<file path="config.mk">
export PLATFORM = asap7
export DESIGN_NAME = lcd_hd44780_responder
export DESIGN_NICKNAME = d
export VERILOG_FILES = /design/src/rtl/lcd_hd44780_responder.sv
export SDC_FILE = /design/constraint.sdc
export NUM_CORES = 2
export LEC_CHECK = 0
export ABC_AREA = 1
export BUFFER_PORTS_ARGS = -buffer_cell BUFx2_ASAP7_75t_R
export CAP_MARGIN = 0
export CORE_MARGIN = 2.5
export CORE_UTILIZATION = 27
export CORNER = BC
export DETAILED_ROUTE_END_ITERATION = 7
export GPL_TIMING_DRIVEN = 0
export MAX_ROUTING_LAYER = M5
export PLACE_DENSITY = 0.41
export SETUP_SLACK_MARGIN = 5.0
export SLEW_MARGIN = 20
export SYNTH_ARGS = -nofsm -noshare
export SYNTH_HDL_FRONTEND = slang
export SYNTH_SLANG_ARGS = --single-unit
</file>
<file path="constraint.sdc">
# times in ps, capacitances in fF
create_clock -name clk_clk -period 690 [get_ports clk_clk]
set_clock_uncertainty 10 [all_clocks]
set_input_delay 103.5 -clock clk_clk [delete_from_list [all_inputs] [get_ports clk_clk]]
set_output_delay 103.5 -clock clk_clk [all_outputs]
set_load 2 [all_outputs]
</file>
<file path="src/rtl/lcd_hd44780_responder.sv">
// Character-LCD bus responder: decodes host reads/writes on EN falling edges,
// mirrors the 80-byte DDRAM, address counter, mode bits and busy timing.
module lcd_hd44780_responder #(
  parameter int BUSY_CYCLES       = 40,
  parameter int CLEAR_BUSY_CYCLES = 1600
) (
  input  logic       clk_clk,
  input  logic       reset_reset,
  input  logic       lcd_EN,
  input  logic       lcd_RS,
  input  logic       lcd_RW,
  input  logic [7:0] lcd_DATA_in,
  output logic [7:0] lcd_DATA_out,
  output logic       lcd_DATA_oe,
  input  logic [6:0] disp_addr,
  output logic [7:0] disp_char,
  output logic       busy,
  output logic [6:0] addr_cnt,
  output logic       display_on,
  output logic       cursor_on,
  output logic       blink_on,
  output logic       entry_inc,
  output logic       cmd_strobe,
  output logic [7:0] cmd_code,
  output logic       err_busy_write,
  output logic [1:0] dbg_state
);

  typedef enum logic [1:0] {
    S_IDLE  = 2'd0,
    S_BUSY  = 2'd1,
    S_CLEAR = 2'd2
  } state_t;

  localparam logic [31:0] L_BUSY_LOAD  = 32'(BUSY_CYCLES - 1);
  localparam logic [31:0] L_CLEAR_LOAD = 32'(CLEAR_BUSY_CYCLES - 1);

  // {mapped, index}: 0x00-0x27 -> 0..39, 0x40-0x67 -> 40..79
  function automatic logic [7:0] map_addr(input logic [6:0] a);
    if (a <= 7'h27) return {1'b1, a};
    if (a >= 7'h40 && a <= 7'h67) return {1'b1, a - 7'h18};
    return 8'h00;
  endfunction

  function automatic logic [6:0] step_addr(input logic [6:0] a, input logic inc);
    if (inc) begin
      if (a == 7'h27) return 7'h40;
      if (a == 7'h67) return 7'h00;
      return a + 7'd1;
    end
    if (a == 7'h00) return 7'h67;
    if (a == 7'h40) return 7'h27;
    return a - 7'd1;
  endfunction

  state_t      r_state, w_state_nx;
  logic        r_en_q0, r_en_q1, r_rs_q0, r_rs_q1, r_rw_q0, r_rw_q1;
  logic [7:0]  r_data_q0, r_data_q1;
  logic [6:0]  r_addr, w_addr_nx;
  logic        r_inc, w_inc_nx, r_disp_on, w_disp_nx, r_cur_on, w_cur_nx, r_blink_on, w_blink_nx;
  logic        r_strobe, r_err, r_init_pend;
  logic [7:0]  r_code;
  logic [31:0] r_cnt, w_cnt_val;
  logic        w_cnt_load, w_clr_start;
  logic [6:0]  r_clr_idx;
  logic [7:0]  r_ddram [0:79];
  logic [7:0]  r_disp_char;
  logic        w_fall, w_accept, w_cmd_acc, w_dat_acc, w_rd_step, w_wr_busy;
  logic        w_is_clear, w_is_home;
  logic [7:0]  w_cur_map, w_disp_map, w_rd_byte;
  logic        w_mem_we;
  logic [6:0]  w_mem_idx;
  logic [7:0]  w_mem_wdata;

  // Transactions use the q1 copies: the bus values from the last cycle EN was high.
  assign w_fall     = r_en_q1 & ~r_en_q0;
  assign w_accept   = w_fall & ~r_rw_q1 & (r_state == S_IDLE) & ~r_init_pend;
  assign w_cmd_acc  = w_accept & ~r_rs_q1;
  assign w_dat_acc  = w_accept & r_rs_q1;
  assign w_rd_step  = w_fall & r_rw_q1 & r_rs_q1 & (r_state != S_CLEAR) & ~r_init_pend;
  assign w_wr_busy  = w_fall & ~r_rw_q1 & (r_state != S_IDLE);
  assign w_is_clear = (r_data_q1 == 8'h01);
  assign w_is_home  = (r_data_q1[7:1] == 7'b0000001);
  assign w_cur_map  = map_addr(r_addr);
  assign w_disp_map = map_addr(disp_addr);
  assign w_rd_byte  = w_cur_map[7] ? r_ddram[w_cur_map[6:0]] : 8'h00;

  // FSM: state register
  always_ff @(posedge clk_clk) begin
    if (reset_reset) r_state <= S_IDLE;
    else             r_state <= w_state_nx;
  end

  // FSM: next state and busy-counter load
  always_comb begin
    w_state_nx  = r_state;
    w_cnt_load  = 1'b0;
    w_cnt_val   = '0;
    w_clr_start = 1'b0;
    case (r_state)
      S_IDLE: begin
        if (r_init_pend || (w_cmd_acc && w_is_clear)) begin
          w_state_nx  = S_CLEAR;
          w_cnt_load  = 1'b1;
          w_cnt_val   = L_CLEAR_LOAD;
          w_clr_start = 1'b1;
        end else if (w_accept) begin
          w_state_nx = S_BUSY;
          w_cnt_load = 1'b1;
          w_cnt_val  = (w_cmd_acc && w_is_home) ? L_CLEAR_LOAD : L_BUSY_LOAD;
        end
      end
      S_BUSY, S_CLEAR: if (r_cnt == '0) w_state_nx = S_IDLE;
      default:         w_state_nx = S_IDLE;
    endcase
  end

  // FSM: outputs
  always_comb begin
    busy         = (r_state != S_IDLE);
    dbg_state    = r_state;
    lcd_DATA_oe  = r_en_q0 & r_rw_q0;
    lcd_DATA_out = 8'h00;
    if (lcd_DATA_oe) lcd_DATA_out = r_rs_q0 ? w_rd_byte : {busy, r_addr};
  end

  // Command decode by highest set bit; clear start takes priority.
  always_comb begin
    w_addr_nx  = r_addr;
    w_inc_nx   = r_inc;
    w_disp_nx  = r_disp_on;
    w_cur_nx   = r_cur_on;
    w_blink_nx = r_blink_on;
    if (w_clr_start) begin
      w_addr_nx = 7'h00;
      w_inc_nx  = 1'b1;
    end else if (w_dat_acc || w_rd_step) begin
      w_addr_nx = step_addr(r_addr, r_inc);
    end else if (w_cmd_acc) begin
      if (r_data_q1[7])             w_addr_nx = r_data_q1[6:0];
      else if (r_data_q1[6:5] != 0) w_addr_nx = r_addr;
      else if (r_data_q1[4]) begin
        if (!r_data_q1[3]) w_addr_nx = step_addr(r_addr, r_data_q1[2]);
      end else if (r_data_q1[3]) begin
        w_disp_nx  = r_data_q1[2];
        w_cur_nx   = r_data_q1[1];
        w_blink_nx = r_data_q1[0];
      end else if (r_data_q1[2]) w_inc_nx  = r_data_q1[1];
      else if (r_data_q1[1])     w_addr_nx = 7'h00;
    end
  end

  always_comb begin
    w_mem_we    = 1'b0;
    w_mem_idx   = '0;
    w_mem_wdata = '0;
    if (!reset_reset) begin
      if (r_state == S_CLEAR && r_clr_idx < 7'd80) begin
        w_mem_we    = 1'b1;
        w_mem_idx   = r_clr_idx;
        w_mem_wdata = 8'h20;
      end else if (w_dat_acc && w_cur_map[7]) begin
        w_mem_we    = 1'b1;
        w_mem_idx   = w_cur_map[6:0];
        w_mem_wdata = r_data_q1;
      end
    end
  end

  always_ff @(posedge clk_clk) begin
    if (reset_reset) begin
      r_en_q0     <= 1'b0;
      r_en_q1     <= 1'b0;
      r_rs_q0     <= 1'b0;
      r_rs_q1     <= 1'b0;
      r_rw_q0     <= 1'b0;
      r_rw_q1     <= 1'b0;
      r_data_q0   <= 8'h00;
      r_data_q1   <= 8'h00;
      r_addr      <= 7'h00;
      r_inc       <= 1'b1;
      r_disp_on   <= 1'b0;
      r_cur_on    <= 1'b0;
      r_blink_on  <= 1'b0;
      r_strobe    <= 1'b0;
      r_code      <= 8'h00;
      r_err       <= 1'b0;
      r_cnt       <= '0;
      r_clr_idx   <= 7'd0;
      r_init_pend <= 1'b1;
    end else begin
      r_en_q0     <= lcd_EN;
      r_en_q1     <= r_en_q0;
      r_rs_q0     <= lcd_RS;
      r_rs_q1     <= r_rs_q0;
      r_rw_q0     <= lcd_RW;
      r_rw_q1     <= r_rw_q0;
      r_data_q0   <= lcd_DATA_in;
      r_data_q1   <= r_data_q0;
      r_addr      <= w_addr_nx;
      r_inc       <= w_inc_nx;
      r_disp_on   <= w_disp_nx;
      r_cur_on    <= w_cur_nx;
      r_blink_on  <= w_blink_nx;
      r_strobe    <= w_cmd_acc;
      r_init_pend <= 1'b0;
      if (w_cmd_acc) r_code <= r_data_q1;
      if (w_wr_busy) r_err <= 1'b1;
      if (w_cnt_load)          r_cnt <= w_cnt_val;
      else if (r_cnt != '0)    r_cnt <= r_cnt - 32'd1;
      if (w_clr_start)         r_clr_idx <= 7'd0;
      else if (w_mem_we && r_state == S_CLEAR) r_clr_idx <= r_clr_idx + 7'd1;
    end
  end

  // Display port reads before the write lands, so a same-index collision sees the old byte.
  always_ff @(posedge clk_clk) begin
    if (w_mem_we) r_ddram[w_mem_idx] <= w_mem_wdata;
  end

  always_ff @(posedge clk_clk) begin
    if (reset_reset) r_disp_char <= 8'h00;
    else             r_disp_char <= w_disp_map[7] ? r_ddram[w_disp_map[6:0]] : 8'h00;
  end

  assign addr_cnt       = r_addr;
  assign entry_inc      = r_inc;
  assign display_on     = r_disp_on;
  assign cursor_on      = r_cur_on;
  assign blink_on       = r_blink_on;
  assign cmd_strobe     = r_strobe;
  assign cmd_code       = r_code;
  assign err_busy_write = r_err;
  assign disp_char      = r_disp_char;

endmodule

</file>
# ---- Word level (Yosys, flattened, before mapping)
# Memory sizes are Yosys's and may differ from the RTL's. A register that Yosys moved wholly into a read port is not among the register bits.
# Index checks and enable logic that the tools add are counted.
# W data, S select, Z words.
dict set report op_classes {
  n_bitwise 23
  n_reduce_logical 25
  n_eq_ne 13
  addsub 6
  order_cmp 7
  muxes 134
}
# cell n
set op_table {}
lappend op_table {{$mux W7} 30}
lappend op_table {{$mux W8} 14}
lappend op_table {{$mux W1} 80}
lappend op_table {{$mux W32} 2}
lappend op_table {{$mux W11} 4}
lappend op_table {{$logic_not A32 Y1} 1}
lappend op_table {{$reduce_bool A32 Y1} 1}
lappend op_table {{$sub A32 B1 Y32 const B} 1}
lappend op_table {{$add A7 B1 Y7 const B} 2}
lappend op_table {{$eq A7 B7 Y1 const B} 2}
lappend op_table {{$ge A7 B7 Y1 const B} 2}
lappend op_table {{$le A7 B6 Y1 const B} 2}
lappend op_table {{$le A7 B7 Y1 const B} 2}
lappend op_table {{$reduce_and A7 Y1} 2}
lappend op_table {{$sub A7 B5 Y7 const B} 2}
lappend op_table {{$and A1 B1 Y1} 12}
lappend op_table {{$not A1 Y1} 11}
lappend op_table {{$eq A8 B1 Y1 const B} 1}
lappend op_table {{$reduce_bool A2 Y1} 4}
lappend op_table {{$eq A7 B1 Y1 const B} 1}
lappend op_table {{$eq A7 B6 Y1 const B} 1}
lappend op_table {{$logic_and A1 B1 Y1} 7}
lappend op_table {{$logic_not A7 Y1} 1}
lappend op_table {{$lt A7 B7 Y1 const B} 1}
lappend op_table {{16 further kinds} 22}
dict set report word_totals {
  n_memories 1
  ram_bits 640
  out_inout_bits 41
  register_bits 85
  wordCells 229
}
# memory depth word_bits rd rd_clocked_by_memory_dff wr line_no
set mem_list {}
lappend mem_list {r_ddram 80 8 2 1 1 66} ;# logic [7:0] r_ddram [0:79];

# ---- Longest topological paths before layout
dict set report logic_depth {
  ltp_word 37
  mapped_depth 17
  depth_no_buf 14
}

# ---- Least setup slack after synthesis
# Ideal clock, no wire load.
dict set report synth_timing {
  kind {flip-flop to output port}
  start {reg r_addr[4] (netlist: addr_cnt[4])}
  end {out lcd_DATA_out[5]}
  stages_incl_launch_ff 14
  n_path_buf 5
  arrival_ps 271.8
  path_slack_ps 304.7
  path_cell_list {DFFHQNx1 > BUFx3 > AOI21x1 > BUFx3 > NOR2x1 > INVx1 > BUFx2 > BUFx3 > BUFx2 > AO21x1 > AOI21x1 > AOI21x1 > OAI21x1 > AOI21x1}
}
dict set report synth_via {
  elab_chain_len 10
  word_cells_on_any_way 16
}
# element line_no
set synth_rtl {}
lappend synth_rtl {{from (decl)} 59} ;# logic [6:0] r_addr, w_addr_nx;
lappend synth_rtl {{from (signal assigned)} 200} ;# r_addr <= w_addr_nx;
lappend synth_rtl {{$ge A7 B7 Y1 or $le A7 B7 Y1 (tied branches)} 41} ;# if (a >= 7'h40 && a <= 7'h67) return {1'b1, a - 7'h18};
lappend synth_rtl {{$logic_and A1 B1 Y1} 41}
lappend synth_rtl {{$mux W1 (2 in series)} 41}
lappend synth_rtl {{$mux W8} 42} ;# return 8'h00;
lappend synth_rtl {{$mux W8 *} 41}
lappend synth_rtl {{$mem_v2 Z80 W8} -}
lappend synth_rtl {{$mux W8 *} 86} ;# assign w_rd_byte = w_cur_map[7] ? r_ddram[w_cur_map[6:0]] : 8'h00;
lappend synth_rtl {{$mux W8 * (2 in series)} 124} ;# if (lcd_DATA_oe) lcd_DATA_out = r_rs_q0 ? w_rd_byte : {busy, r_addr};
lappend synth_rtl {{to (decl)} 13} ;# output logic [7:0] lcd_DATA_out,
# Every way passes the cells marked *; elsewhere a longest branch is shown, timed or not. The select of a mux whose other input is x is not followed.

# ---- Final worst setup path
dict set report layout_timing {
  start {reg r_addr[5] (netlist: addr_cnt[5])}
  end {out lcd_DATA_out[5]}
}
dict set report layout_via {
  elab_chain_len 10
  word_cells_on_any_way 16
}
# element line_no
set layout_rtl {}
lappend layout_rtl {{$ge A7 B7 Y1 or $le A7 B7 Y1 (tied branches)} 41}
lappend layout_rtl {{$logic_and A1 B1 Y1} 41}
lappend layout_rtl {{$mux W1 (2 in series)} 41}
lappend layout_rtl {{$mux W8} 42}
lappend layout_rtl {{$mux W8} 41}
lappend layout_rtl {{$mem_v2 Z80 W8} -}
lappend layout_rtl {{$mux W8} 86}
lappend layout_rtl {{$mux W8 * (2 in series)} 124}
# Marks and branches as above.

==> impl_metrics.ini <==
[run_status]
status = finished, final reports clean

[grt]
top_usage_layer = M2
grt_pass1_vias = 49220
track_usage = 0.1628
grt.m4_usage = 0.03689
grt.m2_usage = 0.2956
grt_overflow = 0
grt_max_degree = 23
grt_pass1_wl_mm = 45.48
use_m3 = 0.2589

[critical_path]
reg2reg_from = addr_cnt[5]
required_ps = 577
endpoint_kind = output port
r2r-end = r_ddram[40][1]
worstSetupPathType = reg2out
startpoint_type = flop
cp_max_fo = 10
worstPathArrival_ps = 518
r2r_slack_ps = 239
rr_worst_depth = 11
crit_start = addr_cnt[5]

[yosys]
synth_area_um2 = 744.0
synthAdderAreaFrac = 0
synth_comb_area_leader = compound AO/OA/AOI/OAI gates
yosysUniqueCellTypes = 40
ys.warnings.count = 1
syn-instance-count = 6305
ys_seq_elements = 733
yosys.area_share.simple = 0.2291
synth_compound_area_frac = 0.3795
synth.avg_cell_area_um2 = 0.1180
syn_nets = 6325
synth-seq-area-share = 0.2873
synth-xor-area-share = 0.005605

[cts]
cts_max_level = 2
clk_pin_slew_ps = 15
clkSinkCount = 733
cts_tree = built
cts-buffers-inserted = 46
cts_buffer_depth = 3
clk_latency_ps = 83
root_buffer = BUFx16f
cts_setup_buffers = 0

[floorplan]
core_area_mm2 = 0.002732
die_h_um = 57.49
rows = 193
initial_core_util = 0.2723
die_x_um = 57.49
die-area_mm2 = 0.003305
pin_count = 61

[hold_path]
whs_path_depth = 2
min_path_type = in2reg
hold_start = lcd_DATA_in[7]
min_to = r_data_q0[7]

[timing]
fin_crit_sh = 0.9153
hold_violations = 0
slew_violations = 0
tightest_slew_ps = 197.1
finalSetupTns_ps = 0
relSlewSlack = 0.3841
min_period_ps = 631.6
fmax_ghz = 1.583
setup_viol = 0
finalWorstSetupSlack_ps = 58.43
rsz0062_at_grt = no

[detailed_routing]
vias_per_cell = 9.002
wl_per_cell_um = 5.118
drc_errors = 0
first_iter_violations = 812
via_count = 63300
first_pass_iters = 5
final_antenna_net_count = 0
finalWirelength_mm = 35.99

[placed_design]
dp_hpwl_mm = 27.33
post-place-ws_ps = 160.6
portBuffers = 59
place_congestion = 0.7614

[power_and_ir_drop]
power_density_mw_per_mm2 = 5235
finalPower_w = 0.004145
vdd_drop_max_uv = 3057
p_leak_nw = 525.2

[cells_and_area]
fin_nets = 6433
diodes = 0
layout_common_cells = OAI21x1, NAND2x1, DFFHQNx1
drive_gt1_frac = 0.1635
area_growth_syn_to_layout_pct = 6.436
fill_cells = 12990
final_common_cell = OAI21x1

[flow_run]
cap_violations = 0
-- logic make-up after synthesis --
family | after synthesis
AOI/OAI and AO/OA | 2509
and+or+nand+nor | 1796
buffers and inverters | 1241
DFF | 733
xor gates and xnor gates | 26
-- per-stage QoR --
stage | instance area, um^2 | std cells | utilization | hold WS [ps]
CTS | 791.8 | 7032 | 0.2898 | 3.496
global route | 791.8 | 7032 | 0.2898 | 10.77
global placement | 765.2 | 6945 | 0.2801 | 23.08
detailed placement | 765.2 | 6945 | 0.2801 | 23.08
floorplan | 744.0 | 6305 | - | 22.84
finish | 791.8 | 7032 | 0.2898 | 20.58
-- flip-flops by register name, indices dropped and copies added (netlist names), 2 cells and up --
register and flops:
dbg_state 2, r_cnt 32, r_data_q0 8, r_data_q1 8, disp_char 8, r_ddram 640
r_clr_idx 7, cmd_code 8, addr_cnt 7
-- per-layer routing --
metal | routed length, um | vias to the layer above
M7 | 0 | -
M6 | 0 | 0
M5 | 572 | 0
M4 | 3450 | 343
M3 | 17380 | 4345
M2 | 14590 | 37780
M1 | - | 20840
-- synthesized netlist by cell type, drive strengths merged --
cell type     n  share of area
XOR2         20         0.0043
AO21        456          0.054
AOI211       84          0.020
NOR3         69          0.015
OAI22         9         0.0018
AO22          9         0.0016
BUF         511          0.055
OR4           9         0.0012
OR5           3        0.00047
AND5          2        0.00031
AND4         26         0.0036
OR2           1        0.00012
DFFHQN      733           0.29
AND2         99          0.012
INV         730          0.043
NAND3        58          0.013
AOI21       439          0.069
OAI21      1301           0.20
AO32          1        0.00016
XNOR2         6         0.0013
OA21        188          0.026
NAND2      1116           0.13
OA211         9         0.0014
OR3           1        0.00012
NOR2        349          0.043
AND3         63         0.0076
AOI22        13         0.0025
-- where the power goes --
group	leakage [nW]	internal, W	switching, W
registers	117	0.00165	0.0000263
clock network	26.6	0.00109	0.000705
logic	382	0.000229	0.000451
-- critical path: stages (launching register included) --
cell and delay (ps):
DFFHQNx1 35, BUFx3 20, AOI21x1 11, BUFx3 24, NOR2x1 42, INVx1 46
BUFx2 38, BUFx2 48, OAI21x1 32, AOI21x1 15, OAI21x1 17, AOI21x1 20
OAI21x1 20, AOI21x1 13, BUFx2 18
-- timing repair --
item | CTS | global route
hold buffers | 1 | 0
gates resized for setup | 0 | 0
hold endpoints to repair | 1 | 0
-- worst max-delay path by stage --
stage | cells past startpoint | to
6_report | 14 | lcd_DATA_out[5]
2_1_floorplan | 13 | lcd_DATA_out[5]
4_1_cts | 15 | lcd_DATA_out[7]
5_1_grt | 15 | lcd_DATA_out[7]
3_3_place_gp | 15 | lcd_DATA_out[7]
3_5_place_dp | 15 | lcd_DATA_out[7]
-- final cells by class --
cell class	instances	area, um^2	share of cell area
Multi-Input combinational cell	4331	456.9	0.5770
Timing Repair Buffer	60	4.374	0.005524
Buffer	511	40.98	0.05176
Clock buffer	69	24.65	0.03114
Sequential cell	733	213.7	0.2699
Clock inverter	17	1.910	0.002412
Tap cell	581	16.94	0.02140
Inverter	730	32.35	0.04086
Note: power is estimated with default switching activity, not from simulation.
